## src/rtl/display_scan_pkg.sv

```systemverilog
// Shared constants and helpers for the four-digit display scanner.
package display_scan_pkg;

  localparam int          NDIG      = 4;
  localparam logic [3:0]  AN_OFF    = 4'b1111;
  localparam logic [3:0]  BCD_MAX   = 4'd9;
  localparam logic [1:0]  SLOT_WRAP = 2'd3;

  // Slot order 3 -> 0 -> 1 -> 2 -> 3: field [2k+1:2k] holds the slot that follows slot k.
  localparam logic [7:0]  SLOT_NEXT = {2'd0, 2'd3, 2'd2, 2'd1};

  function automatic logic [1:0] next_slot(input logic [1:0] s);
    return SLOT_NEXT[{s, 1'b0} +: 2];
  endfunction

  function automatic logic [3:0] digit_at(input logic [15:0] v, input logic [1:0] n);
    return v[{n, 2'b00} +: 4];
  endfunction

  function automatic logic [3:0] onehot_low(input logic [1:0] n);
    return ~(4'b0001 << n);
  endfunction

  // True when any of the four digits holds a non-BCD code.
  function automatic logic has_bad_digit(input logic [15:0] v);
    logic bad;
    bad = 1'b0;
    for (int k = 0; k < NDIG; k++) begin
      if (digit_at(v, 2'(k)) > BCD_MAX) begin
        bad = 1'b1;
      end else begin
        bad = bad;
      end
    end
    return bad;
  endfunction

  // True when slot n is a leading zero: n is not the units digit and digits n..3 are all zero.
  function automatic logic lz_blank(input logic [15:0] v, input logic [1:0] n);
    logic all_zero;
    all_zero = (n != 2'd0);
    for (int k = 0; k < NDIG; k++) begin
      if ((k >= int'(n)) && (digit_at(v, 2'(k)) != 4'h0)) begin
        all_zero = 1'b0;
      end else begin
        all_zero = all_zero;
      end
    end
    return all_zero;
  endfunction

endpackage

```

## src/rtl/display_scan_tick.sv

```systemverilog
// Prescaler: counts 0..SCAN_DIV-1 and flags the last count of each digit slot.
module scan_tick #(
  parameter int SCAN_DIV = 50000,
  parameter int CNT_W    = 16
) (
  input  logic clk,
  input  logic rst,
  output logic tick
);

  localparam logic [CNT_W-1:0] CNT_LAST = CNT_W'(SCAN_DIV - 1);

  logic [CNT_W-1:0] cnt;

  // Free-running slot counter, wraps after the last count.
  always_ff @(posedge clk or posedge rst) begin
    if (rst) begin
      cnt <= '0;
    end else if (cnt == CNT_LAST) begin
      cnt <= '0;
    end else begin
      cnt <= cnt + CNT_W'(1);
    end
  end

  assign tick = (cnt == CNT_LAST);

endmodule

```

## src/rtl/display_scan.sv

```systemverilog
// Four-digit multiplexed display scanner. Drives a BCD code and active-low
// anodes to an external seven-segment decoder, with double-buffered updates,
// optional leading-zero suppression and blanking of non-BCD codes.
module display_scan
  import display_scan_pkg::*;
#(
  parameter int SCAN_DIV = 50000,
  parameter int CNT_W    = 16
) (
  input  logic        clk,
  input  logic        rst,
  input  logic        load,
  input  logic [15:0] din,
  input  logic        blank_lz,
  output logic [3:0]  digit,
  output logic [3:0]  an,
  output logic        frame_done,
  output logic        err
);

  logic        tick;
  logic [1:0]  idx;
  logic [15:0] shadow;
  logic [15:0] active;
  logic        pending;

  logic        wrap;
  logic        commit;
  logic [15:0] active_next;
  logic [1:0]  slot;
  logic [3:0]  code;
  logic        blank;

  scan_tick #(
    .SCAN_DIV (SCAN_DIV),
    .CNT_W    (CNT_W)
  ) u_tick (
    .clk  (clk),
    .rst  (rst),
    .tick (tick)
  );

  // Frame wrap, commit decision and the code/blanking for the slot about to be shown.
  always_comb begin
    wrap        = tick && (idx == SLOT_WRAP);
    commit      = wrap && pending;
    active_next = commit ? shadow : active;
    slot        = next_slot(idx);
    code        = digit_at(active_next, slot);
    blank       = (code > BCD_MAX) || (blank_lz && lz_blank(active_next, slot));
  end

  // Slot index advances once per tick.
  always_ff @(posedge clk or posedge rst) begin
    if (rst) begin
      idx <= SLOT_WRAP;
    end else if (tick) begin
      idx <= slot;
    end else begin
      idx <= idx;
    end
  end

  // Shadow capture; a load on the wrap tick keeps pending so it commits next frame.
  always_ff @(posedge clk or posedge rst) begin
    if (rst) begin
      shadow  <= 16'h0000;
      pending <= 1'b0;
    end else if (load) begin
      shadow  <= din;
      pending <= 1'b1;
    end else if (commit) begin
      shadow  <= shadow;
      pending <= 1'b0;
    end else begin
      shadow  <= shadow;
      pending <= pending;
    end
  end

  // Active value and error flag update only at a frame-wrap commit.
  always_ff @(posedge clk or posedge rst) begin
    if (rst) begin
      active <= 16'h0000;
      err    <= 1'b0;
    end else if (commit) begin
      active <= shadow;
      err    <= has_bad_digit(shadow);
    end else begin
      active <= active;
      err    <= err;
    end
  end

  // Output registers load on the tick edge and hold for the whole slot.
  always_ff @(posedge clk or posedge rst) begin
    if (rst) begin
      digit      <= 4'h0;
      an         <= AN_OFF;
      frame_done <= 1'b0;
    end else begin
      frame_done <= wrap;
      if (tick) begin
        if (blank) begin
          digit <= 4'h0;
          an    <= AN_OFF;
        end else begin
          digit <= code;
          an    <= onehot_low(slot);
        end
      end else begin
        digit <= digit;
        an    <= an;
      end
    end
  end

endmodule
```

## config.mk

```make
export PLATFORM = asap7
export DESIGN_NAME = display_scan
export DESIGN_NICKNAME = d
export VERILOG_FILES = /design/src/rtl/display_scan_pkg.sv /design/src/rtl/display_scan_tick.sv /design/src/rtl/display_scan.sv
export SDC_FILE = /design/constraint.sdc
export NUM_CORES = 1
export LEC_CHECK = 0
export BUFFER_PORTS_ARGS = -buffer_cell BUFx2_ASAP7_75t_R
export CAP_MARGIN = 20
export CORE_MARGIN = 2.5
export CORE_UTILIZATION = 25
export CORNER = BC
export DETAILED_ROUTE_END_ITERATION = 8
export PLACE_DENSITY_LB_ADDON = 0.12
export SLEW_MARGIN = 10
export SYNTH_ARGS = -nofsm -noshare
export SYNTH_HDL_FRONTEND = slang
export SYNTH_SLANG_ARGS = --single-unit
```

## constraint.sdc

```tcl
# times in ps, capacitances in fF
create_clock -name clk -period 270 [get_ports clk]
set_input_delay 40.5 -clock clk [delete_from_list [all_inputs] [get_ports clk]]
set_output_delay 40.5 -clock clk [all_outputs]
set_load 5 [all_outputs]
```

# Word-level counts from Yosys, hierarchy flattened
# Index checks and enable logic that the tools add are counted.
[op_classes]
addsub = 1
magnitude_cmp = 8
eq_ne = 2
shift = 3
n_mux = 14
bitwise_logic = 1
reduce_logical = 13
[op_table]
columns = ["operator", "count"]
rows = [
  ["16-bit 2-to-1 mux", 2],
  ["4-bit > comparator (second input constant)", 5],
  ["16-bit by 1-bit adder with 16-bit output (second input constant)", 1],
  ["16-bit == test (second input constant)", 1],
  ["4-bit nonzero test", 4],
  ["16-bit by 5-bit indexed part select with 4-bit output", 1],
  ["1-bit 2-to-1 mux", 10],
  ["4-bit 2-to-1 mux", 2],
  ["8-bit by 4-bit indexed part select with 2-bit output (first input constant)", 1],
  ["1-bit logical AND", 6],
  ["1-bit by 2-bit greater-or-equal comparator with 1-bit output (first input constant)", 2],
  ["4-bit NOT", 1],
  ["2-bit nonzero test", 2],
  ["1-bit by 2-bit << shifter with 4-bit output (first input constant)", 1],
  ["2-bit == test (second input constant)", 1],
  ["2-bit greater-or-equal comparator (first input constant)", 1],
  ["1-bit logical OR", 1],
]
[totals]
register_bits = 61
inputBits = 20
out_inout_bits = 10
elab_cells = 51

# Depth between registers and ports, before layout
# Gate-level depths: netlist of the first run.
[depth]
ltp_word = 13
depth_mapped = 8
depth_no_buf = 7

# Cells and area by module
# From an unflattened synthesis of the first run, not the netlist that was laid out.
[unflattened]
cells_unflattened = 280
area_unflattened_um2 = 44.061
[modules_own_cells]
columns = ["module", "instances", "cells_per_inst", "area_each_um2", "seq_area_each_um2"]
rows = [
  ["display_scan", 1, 213, 32.805, 17.059],
  ["scan_tick", 1, 67, 11.256, 6.065],
]

# Worst setup path after synthesis of the first run
# OpenSTA, ideal clock, no wires.
[synth_path]
kind = "register -> register"
start = "register u_tick.cnt[0]"
end = "register u_tick.cnt[15]"
setup_time_ps = 14.6
t_arrival_ps = 247.1
t_required_ps = 255.4
path_slack_ps = 8.4
path_stages_with_launch = 8
n_path_buf = 0
synth_period_minus_slack_ps = 261.6
path_cell_list = "DFFASRHQNx1 -> OR4x2 -> OR5x1 -> OR5x1 -> OR3x2 -> OR2x2 -> XNOR2x1 -> AND2x4"
[synth_via]
elab_chain_cells = 2
elab_cells_between_ends = 3
cone_classes = "add/sub: 1; eq/ne: 1; mux: 1"
[synth_lines]
columns = ["element", "line_no", "text"]
rows = [
  ["start, declared", "display_scan_tick.sv:13", "logic [CNT_W-1:0] cnt;"],
  ["start signal, assigned", "display_scan_tick.sv:22", "cnt <= cnt + CNT_W'(1);"],
  ["16-bit by 1-bit adder with 16-bit output or 16-bit == test (tied branches)", "display_scan_tick.sv:22, display_scan_tick.sv:19", ""],
  ["16-bit 2-to-1 mux (*)", "display_scan_tick.sv:19", "end else if (cnt == CNT_LAST) begin"],
]
# Every way passes the cells marked *; elsewhere a longest branch is shown, timed or not.
# A chain may end at the register's enable or synchronous reset.

# Worst setup path after layout of the first run
[layout_path]
start = "register u_tick.cnt[3]"
end = "register u_tick.cnt[15]"
# Same word-level chain as after synthesis.

==> reports/qor_table.md, run 1 <==
| Item | Reported |
| --- | --- |
| Placeable core region | 170.1 um2 |
| Die boundary height | 18.18 um |
| Top FF cell, synth | DFFASRHQNx1_ASAP7_75t_R |
| Fraction of the mapped netlist area in simple logic gates | 22.74% |
| Share of final-layout standard cells stronger than drive strength 1 | 32.64% |
| Chip width | 18.18 um |
| Cell types with the largest area share after synthesis | DFFASRHQNx1_ASAP7_75t_R (53%), AOI21x1_ASAP7_75t_R (4.8%), AND2x2_ASAP7_75t_R (4.4%) |
| CTS tree | done |
| FILL cells | 842 |
| Antenna fix cells | 0 |
| Critical path type | reg2reg |
| Via count normalized by instance count | 5.908 |
| Final min period | 253.7 ps |
| Number of placed instances with taps included | 463 |
| Sequential cell area fraction in the yosys report | 53.28% |
| Final Hold Viols | 0 |
| Launching element type of the critical path | flop |
| Buffers inserted during post-CTS setup optimization | 0 |
| Wire length of the first global-routing pass | 1417 um |
| Synthesis-to-finish area growth | 22.67% |
| Largest net degree at the start of global routing | 36 |
| Element type at the critical path end | flop |
| Final clock period utilization by the worst path | 93.96% |
| Unrepaired setup endpoints after global routing | false |
| Max Fanout on Critical Path | 6 |
| Number of DRC violations after detailed-routing iteration 0 | 57 |
| Port Buffers | 29 |
| Xor-xnor portion of the synthesized cell area | 3.729% |
| Fraction of synthesized cell area taken by the top area cell type | 53.28% |
| Combinational family with the most area after synthesis | simple AND/OR/NAND/NOR gates |
| Total Routed Length | 900 um |
| Clock skew | 2.607 ps |
| Sum of internal, switching and leakage power | 0.0005577 W |
| CTS HTree Levels | 3 |
| Inserted Clock Buffers | 9 |
| Final setup violation count | 0 |
| Adder-cell share of the synthesized area | 0% |
| Number of nets in the final layout | 398 |
| Worst Max-Slew Pin Slew | 97.04 ps |
| Arrival time of the worst setup path | 286 ps |
| I/O pin cnt | 30 |
| Total overflow reported by the global router | 0 |
| DRC | 0 |
| Min-delay worst type | in2reg |
| Wirelength per Cell | 1.879 um |
| Number of antenna-violating nets in the routed design | 0 |
| Root buffer selected by CTS | BUFx4_ASAP7_75t_R |
| Starting utilization of the core area | 25.52% |
| Standby leakage power | 26.01 nW |
| Number of global-route vias before repair | 2614 |
| Worst slack on hold paths | 7.325 ps |
| Buffers from clock root to sink, at most | 2 |
| Router iterations before antenna repair | 2 |
| Achievable Freq | 3.942 GHz |
| Share of flip-flops with an asynchronous set or reset after synthesis | 100.0% |
| Number of placement rows | 48 |
| Synthesized netlist cell count | 273 |
| HPWL after detailed placement | 670.6 um |
| Die Area | 330.4 um2 |
| Overall Global Routing Usage | 3.439% |
| Synthesis warning total | 1 |
| Library cell with the largest summed area after synthesis | DFFASRHQNx1_ASAP7_75t_R |
| Post-synthesis average cell area | 0.1590 um2 |
| Count of placed standard cells in the final layout, fillers left out | 479 |
| Cell Area, Synth | 43.41 um2 |
| Count of state elements after synthesis | 61 |
| Vias | 2830 |
| Complex-gate fraction of the synthesized area | 15.75% |
| Clock Sinks | 61 |
| Peak supply drop | 0.002420 V |
| CP required | 303 ps |
| Routed length on M2 | 406 um |
| Clock-pin transition on the worst setup and hold timing paths | 15 ps |
| M3 routed WL | 394 um |
| Max transition margin | 69.68% |
| RD Place Congestion | 0.5169 |
| Count of final max-slew check failures | 0 |
| Max-capacitance violation count | 0 |
| Clock latency on the worst-skew pair | 46 ps |
| Number of distinct library cells after synthesis | 36 |
| Post-cts gate resize count | 0 |
| Setup TNS | 0 ps |
| Total power divided by cell area | 10470 nW/um2 |
| Result of the run | complete, no violations |
| CTS hold repair buffers | 0 |
| Detail Route M4 WL | 75 um |
-- placed cells by master, fill, tap and decap left out, drive strengths merged --
master     instances
AO21               9
AND5               4
AND3              15
NOR3               1
OR3               12
NAND2             22
AOI221             1
NOR2               4
OAI21              6
OA21              18
OR4                8
TIEHI             61
OA31               1
INV               27
DFFASRHQN         61
OA22               1
AOI22              2
XOR2               3
AND4               7
OR2                6
OR5                3
AOI21             18
AND2              23
AO22               1
BUF               59
XNOR2              7
AO221              2
OA211              1
-- cells in the mapped netlist, drive strengths merged (2+ instances only) --
cell       instances
AND4               7
AOI21             18
OA21              18
NAND2             22
AND3              15
XOR2               3
OAI21              6
AND2              23
OR2                6
AOI22              2
XNOR2              7
OR5                3
INV               27
BUF                9
AO21               9
OR3               12
OR4                8
DFFASRHQN         61
AO221              2
NOR2               4
AND5               4
-- kinds of logic (layout without fill, tap and decap cells) --
logic type / Yosys count / after routing
simple gates: 105 / 105
flops: 61 / 61
compound gates: 60 / 60
buf+inv: 36 / 86
xor+xnor: 10 / 10
other cells: 1 / 61
-- where the power goes --
group          switching (W)   total, W  leakage (nW)  internal [W]
Sequential         0.0000104   0.000239          6.59      0.000229
Combinational      0.0000253  0.0000433          18.0     0.0000179
Clock               0.000119   0.000275          1.39      0.000156
-- worst max-delay path, cell delays in order (launching register included) --
cell and delay [ps]:
DFFASRHQNx1_ASAP7_75t_R 45, OR4x2_ASAP7_75t_R 41, OR5x1_ASAP7_75t_R 38, OR5x1_ASAP7_75t_R 41, OR3x2_ASAP7_75t_R 29, OR2x2_ASAP7_75t_R 20, XNOR2x1_ASAP7_75t_R 10, AND2x4_ASAP7_75t_R 15
-- sequential cells by signal, indices dropped and copies added (netlist names) --
register	flops
an	4
err	1
frame_done	1
idx	2
active	16
shadow	16
pending	1
u_tick.cnt	16
digit	4
-- final cells by class --
| type | instances | area, um2 | area share (%) |
|---|---|---|---|
| Tie cell | 61 | 2.668 | 5.011 |
| Clock buffer | 16 | 1.793 | 3.368 |
| Inverter | 27 | 1.196 | 2.245 |
| Tap cell | 96 | 2.799 | 5.257 |
| Multi-Input combinational cell | 175 | 18.33 | 34.42 |
| Sequential cell | 61 | 23.12 | 43.43 |
| Timing Repair Buffer | 43 | 3.339 | 6.271 |
-- routing by layer --
metal | vias up | share of wire (%) | GRT usage [%]
M4 | 20 | 8.3 | 2.008
M1 | 1084 | - | -
M7 | - | 0 | 0
M6 | 0 | 0 | 0
M2 | 1632 | 45 | 8.052
M5 | 0 | 2.7 | 1.155
M3 | 94 | 44 | 5.776
-- worst paths after layout --
| kind | depth (start not counted) | from | end | slack, ps |
|---|---|---|---|---|
| hold reg to reg | 1 | active[0] | active[0] | 39 |
| setup / recovery | 7 | u_tick.cnt[3] | u_tick.cnt[15] | 16 |
| max in group asynchronous | 3 | rst | shadow[11] | 175 |
| min in group asynchronous | 2 | rst | u_tick.cnt[5] | 12 |
| setup reg to reg | 7 | u_tick.cnt[3] | u_tick.cnt[15] | 16 |
| hold / removal | 2 | din[15] | shadow[15] | 7 |
-- per-stage QoR --
stage	utilization [%]	setup slack, ps	instance area [um2]
2_1_floorplan	-	8.384	46.03
3_3_place_gp	30.26	20.70	51.45
3_5_place_dp	30.26	19.92	51.45
4_1_cts	31.31	16.74	53.25
5_1_grt	31.31	11.52	53.25
6_report	31.31	16.31	53.25
Note: power is estimated with default switching activity, not from simulation.
==> run 2, diff against run 1 <==
==> constraint.sdc (replaced) <==
# times in ps, capacitances in fF
create_clock -name clk -period 270 [get_ports clk]
set_input_delay 54 -clock clk [delete_from_list [all_inputs] [get_ports clk]]
set_output_delay 54 -clock clk [all_outputs]
set_load 5 [all_outputs]
==> run 2 against run 1 <==
  * Via count up 0.53%
  * Clock skew up 0.88 ps
  * Core utilization up 0.13 points
  * Die area unchanged
  * Critical endpoint is now an[0]
  * Highest routed layer unchanged
==> reports/qor_table.md, run 2 (same netlist as run 1, synthesis figures left out) <==
| Item | Reported |
| --- | --- |
| Result of the run | complete, no violations |
| Most frequent cells in the layout | DFFASRHQNx1_ASAP7_75t_R (61), TIEHIx1_ASAP7_75t_R (61), BUFx2_ASAP7_75t_R (32) |
| Count of final max-slew check failures | 0 |
| R2r endpoint | an[0] |
| Total overflow reported by the global router | 0 |
| Start point of the critical path | u_tick.cnt[3] |
| Kind of cell with the highest combined delay on the critical path | simple AND/OR/NAND/NOR gates |
| CTS HTree Levels | 3 |
| Buffers inserted during post-CTS setup optimization | 0 |
| Placeable core region | 170.1 um2 |
| Length in cells of the worst reg-to-reg path | 7 |
| Clock Sinks | 61 |
| Worst Max-Slew Pin Slew | 99.30 ps |
| Synthesis-to-finish area growth | 23.18% |
| Timing endpoint of the critical path | an[0] |
| Number of global-route vias before repair | 2638 |
| Share of final-layout standard cells stronger than drive strength 1 | 32.81% |
| Final Hold Viols | 0 |
| Startpoint of the worst register-to-register path | u_tick.cnt[3] |
| Critical path type | reg2reg |
| Setup TNS | 0 ps |
| Vias | 2845 |
| Port Buffers | 29 |
| Starting utilization of the core area | 25.52% |
| Final clock period utilization by the worst path | 94.73% |
| Max stage delay on crit path | 45 ps |
| DRC | 0 |
| RD Place Congestion | 0.5141 |
| CP Cell Sequence | OR4x2, OR4x1, OR4x1, AND3x1, OR3x2, AO21x1, AOI22x1 |
| Launching element type of the critical path | flop |
| Cell count along the critical path | 7 |
| Wirelength per Cell | 1.869 um |
| I/O pin cnt | 30 |
| HPWL after detailed placement | 674.5 um |
| Chip width | 18.18 um |
| Total Routed Length | 897 um |
| Cell mode on critical path | OR4x1_ASAP7_75t_R |
| Clock-pin transition on the worst setup and hold timing paths | 15 ps |
| Inserted Clock Buffers | 9 |
| Overall Global Routing Usage | 3.527% |
| CP max-delay cell | DFFASRHQNx1_ASAP7_75t_R |
| Peak supply drop | 0.002090 V |
| Wire length of the first global-routing pass | 1425 um |
| Antenna fix cells | 0 |
| Number of placement rows | 48 |
| FILL cells | 853 |
| Achievable Freq | 3.910 GHz |
| Clock latency on the worst-skew pair | 47 ps |
| CTS tree | done |
| Buffer and inverter count on the worst path | 0 |
| Via count normalized by instance count | 5.927 |
| Arrival time of the worst setup path | 287 ps |
| Post-cts gate resize count | 0 |
| CP required | 302 ps |
| R2R Setup Slk | 14 ps |
| Element type at the critical path end | flop |
| CTS hold repair buffers | 0 |
| Min-delay worst type | in2reg |
| Clock skew | 3.487 ps |
| Sum of internal, switching and leakage power | 0.0005611 W |
| Standby leakage power | 26.37 nW |
| Max Fanout on Critical Path | 7 |
| Die Area | 330.4 um2 |
| Number of antenna-violating nets in the routed design | 0 |
| Max-capacitance violation count | 0 |
| Number of DRC violations after detailed-routing iteration 0 | 64 |
| Router iterations before antenna repair | 4 |
| Die boundary height | 18.18 um |
| Total power divided by cell area | 10500 nW/um2 |
| Final setup violation count | 0 |
| Buffers from clock root to sink, at most | 2 |
| Root buffer selected by CTS | BUFx4_ASAP7_75t_R |
| Number of nets in the final layout | 400 |
| Max transition margin | 68.97% |
| Largest net degree at the start of global routing | 36 |
| Unrepaired setup endpoints after global routing | false |
| Final min period | 255.8 ps |
| Registers with the highest flip-flop counts | active: 16 flops, shadow: 16 flops, u_tick.cnt: 16 flops |
| Hold path startpoint | din[15] |
==> run 2: worst min path at each step <==
stage / endpoint / slack (ps) / cells past startpoint
floorplan: active[0] / 36 / 1
global placement: digit[1] / 38 / 1
detailed placement: digit[1] / 38 / 1
CTS: shadow[11] / 18 / 2
global route: shadow[15] / 16 / 2
finish: shadow[15] / 20 / 2
==> run 2: cell type report <==
class	count	area (um2)	share of cell area, %
inverter	27	1.196	2.236
tie	61	2.668	4.990
clock buffer	15	1.779	3.327
tap	96	2.799	5.236
multi-input combinational	175	18.33	34.28
sequential	61	23.12	43.25
timing repair buffer	45	3.572	6.681
==> run 2: routing by layer <==
metal	part of all wire [%]	GRT usage, %	up-vias	routed length, um
M3	44	5.748	86	395
M1	-	-	1087	-
M2	46	8.262	1649	412
M4	7.7	2.486	23	69
M7	0	0	-	0
M6	0	0	0	0
M5	2.2	0.9828	0	20
==> run 2: report_power, final <==
part | internal [W] | switching, W | leakage [nW]
Combinational | 0.0000183 | 0.0000253 | 18.4
Sequential | 0.000229 | 0.0000105 | 6.59
Clock | 0.000159 | 0.000119 | 1.42
Total | 0.000406 | 0.000155 | 26.4
==> run 2: through the flow <==
stage / instances / worst slack, ps / util (%) / hold slack, ps / cell area [um2]
2_1_floorplan: 333 / 8.384 / - / 35.95 / 46.03
3_3_place_gp: 465 / 20.43 / 30.39 / 38.35 / 51.69
3_5_place_dp: 465 / 17.66 / 30.39 / 38.42 / 51.69
4_1_cts: 480 / 13.47 / 31.44 / 17.74 / 53.46
5_1_grt: 480 / 5.239 / 31.44 / 15.60 / 53.46
6_report: 480 / 14.24 / 31.44 / 20.11 / 53.46
==> run 2: worst register-to-register path, stage delays in order (launching register included) <==
cell,delay [ps]
DFFASRHQNx1_ASAP7_75t_R,45
OR4x2_ASAP7_75t_R,41
OR4x1_ASAP7_75t_R,29
OR4x1_ASAP7_75t_R,40
AND3x1_ASAP7_75t_R,21
OR3x2_ASAP7_75t_R,28
AO21x1_ASAP7_75t_R,25
AOI22x1_ASAP7_75t_R,13
==> run 3, diff against run 2 <==
--- a/config.mk
+++ b/config.mk
@@ -7,7 +7,6 @@
 export LEC_CHECK = 0
 export BUFFER_PORTS_ARGS = -buffer_cell BUFx2_ASAP7_75t_R
 export CAP_MARGIN = 20
-export CORE_MARGIN = 2.5
 export CORE_UTILIZATION = 25
 export CORNER = BC
 export DETAILED_ROUTE_END_ITERATION = 8
==> constraint.sdc (replaced) <==
# times in ps, capacitances in fF
create_clock -name clk -period 235 [get_ports clk]
set_input_delay 47 -clock clk [delete_from_list [all_inputs] [get_ports clk]]
set_output_delay 47 -clock clk [all_outputs]
set_load 5 [all_outputs]
==> run 3 against run 2 <==
  * Clock power up 15%
  * Core utilization up 1.7 points
  * First-iteration DRC count up 6.3%
  * Largest cell class unchanged
  * Routed wire length shrank 0.67%
  * Setup slack worse by 22 ps
  * Maximum frequency rose by 5.5%
  * Critical endpoint is now an[3]
  * Combinational power rose by 17%
  * Clock skew is 0.65 ps lower
  * The run now ends with setup timing unresolved
  * Die area decreased by 30%
  * Register-to-register slack got worse by 22 ps
  * Via count rose by 2.0%
  * Critical path type unchanged
  * Power up 15%
==> reports/qor_table.md, run 3 (same netlist as run 1, synthesis figures left out) <==
| Item | Reported |
| --- | --- |
| Hold path startpoint | din[11] |
| Total power divided by cell area | 11480 nW/um2 |
| Launching element type of the critical path | flop |
| FILL cells | 846 |
| Standby leakage power | 30.63 nW |
| Total Routed Length | 891 um |
| Arrival time of the worst setup path | 273 ps |
| Registers with the highest flip-flop counts | active: 16 flops, shadow: 16 flops, u_tick.cnt: 16 flops |
| Worst Max-Slew Pin Slew | 101.0 ps |
| Root buffer selected by CTS | BUFx4_ASAP7_75t_R |
| Length in cells of the worst reg-to-reg path | 7 |
| Startpoint of the worst register-to-register path | u_tick.cnt[3] |
| Result of the run | complete, but fails checks |
| CTS tree | done |
| Placed inst area | 53.63 um2 |
| Final clock period utilization by the worst path | 103.2% |
| R2r endpoint | an[3] |
| RD Place Congestion | 0.5305 |
| Inserted Clock Buffers | 9 |
| Final standard cell utilization of the core | 33.18% |
| CTS hold repair buffers | 0 |
| Wirelength per Cell | 1.764 um |
| Synthesis-to-finish area growth | 30.00% |
| Share of total power consumed by net switching | 27.11% |
| Clock latency on the worst-skew pair | 46 ps |
| Starting utilization of the core area | 25.52% |
| DRC | 0 |
| Clock skew | 2.832 ps |
| Count of final max-slew check failures | 0 |
| Violations in the final reports | setup timing |
| Net switching power figure | 0.0001755 W |
| Most frequent cells in the layout | DFFASRHQNx1_ASAP7_75t_R (61), TIEHIx1_ASAP7_75t_R (61), BUFx3_ASAP7_75t_R (37) |
| CTS HTree Levels | 3 |
| R2R Setup Slk | -7 ps |
| I/O pin cnt | 30 |
| Combinational cell fraction of total power | 7.9% |
| Peak supply drop | 0.003241 V |
| Max transition margin | 68.43% |
| Chip width | 15.18 um |
| Number of global-route vias before repair | 2798 |
| Port Buffers | 29 |
| Number of DRC violations after detailed-routing iteration 0 | 68 |
| Largest net degree at the start of global routing | 34 |
| Hold path cells | 2 |
| Clock-pin transition on the worst setup and hold timing paths | 15 ps |
| Max-capacitance violation count | 0 |
| Final setup violation count | 10 |
| Achievable Freq | 4.125 GHz |
| Portion of total power attributed to the clock network | 49.6% |
| Number of antenna-violating nets in the routed design | 0 |
| Unrepaired setup endpoints after global routing | true |
| Number of placement rows | 48 |
| Vias | 2903 |
| Buffers from clock root to sink, at most | 2 |
| End of the worst hold path | shadow[11] |
| Overall Global Routing Usage | 5.086% |
| Int Pwr | 0.0004720 W |
| HPWL after detailed placement | 674.3 um |
| Die Area | 230.3 um2 |
| Share of total power in sequential cells | 42.5% |
| Clock Sinks | 61 |
| Number of nets in the final layout | 426 |
| Share of final-layout standard cells stronger than drive strength 1 | 38.39% |
| Final min period | 242.5 ps |
| Antenna fix cells | 0 |
| Pre-CTS setup slack | -7.771 ps |
| Die boundary height | 15.18 um |
| Via count normalized by instance count | 5.749 |
| Setup slack after layout | -7.453 ps |
| Final Hold Viols | 0 |
| Element type at the critical path end | flop |
| Wire length of the first global-routing pass | 1439 um |
| Min-delay worst type | in2reg |
| Router iterations before antenna repair | 4 |
| Total overflow reported by the global router | 0 |
| Placeable core region | 170.1 um2 |
| Post-route cell area | 56.42 um2 |
| Critical path type | reg2reg |
| Max Fanout on Critical Path | 8 |
| CP required | 266 ps |
run 3: worst max-delay path: stages (launching register included):
cell	delay, ps
DFFASRHQNx1_ASAP7_75t_R	44
OR4x2_ASAP7_75t_R	36
OR4x1_ASAP7_75t_R	24
OR4x2_ASAP7_75t_R	40
AND3x4_ASAP7_75t_R	24
OR3x1_ASAP7_75t_R	23
AO21x2_ASAP7_75t_R	24
AOI22x1_ASAP7_75t_R	10
run 3: how the worst max path moves through the flow:
stage                          end  slack (ps)  depth (start not counted)     startpoint
floorplan           u_tick.cnt[15]         -23                          7  u_tick.cnt[0]
detailed placement           an[0]          -8                          7  u_tick.cnt[0]
global placement    u_tick.cnt[15]          -6                          8  u_tick.cnt[0]
CTS                          an[0]          -7                          7  u_tick.cnt[0]
global route                 an[3]         -13                          7  u_tick.cnt[3]
finish                       an[3]          -7                          7  u_tick.cnt[3]
run 3: routing by layer:
metal	track usage, %	wire length, um
M3	8.881	400
M5	1.616	20
M6	0	0
M4	2.260	53
M2	12.36	417
M7	0	0
run 3: stage by stage:
step | total power, W | hold slack (ps) | setup TNS (ps) | cells
floorplan | 0.0003193 | 35.95 | -137.0 | 333
global placement | 0.0003332 | 38.21 | -27.56 | 485
detailed placement | 0.0003334 | 38.14 | -38.76 | 485
CTS | 0.0006562 | 11.43 | -28.61 | 501
global route | 0.0006747 | 9.554 | -93.04 | 505
finish | 0.0006475 | 13.78 | -35.68 | 505
run 3: final cells by class:
class / count / area, um2 / share of cell area, %
Multi-Input combinational cell: 175 / 18.79 / 33.31
Tap cell: 96 / 2.799 / 4.961
Inverter: 27 / 1.196 / 2.119
Sequential cell: 61 / 23.12 / 40.98
Tie cell: 61 / 2.668 / 4.729
Timing Repair Buffer: 71 / 6.080 / 10.78
Clock buffer: 14 / 1.764 / 3.127
run 3: power groups by stage:
stage / clock (W) / sequential, W / combinational (W)
after global routing: 0.000344 / 0.000276 / 0.0000550
after floorplan: 0 / 0.000280 / 0.0000389
after CTS: 0.000329 / 0.000275 / 0.0000515
after detailed placement: 0 / 0.000282 / 0.0000514
after global placement: 0 / 0.000282 / 0.0000513
final: 0.000321 / 0.000275 / 0.0000510
run 3: what timing repair did:
| item | in CTS | in global routing |
|---|---|---|
| setup endpoints to repair | 9 | 10 |
| hold endpoints to repair | 0 | 0 |
| setup buffers | 2 | 4 |
| pin swaps | 3 | 11 |
| resized for setup | 2 | 3 |
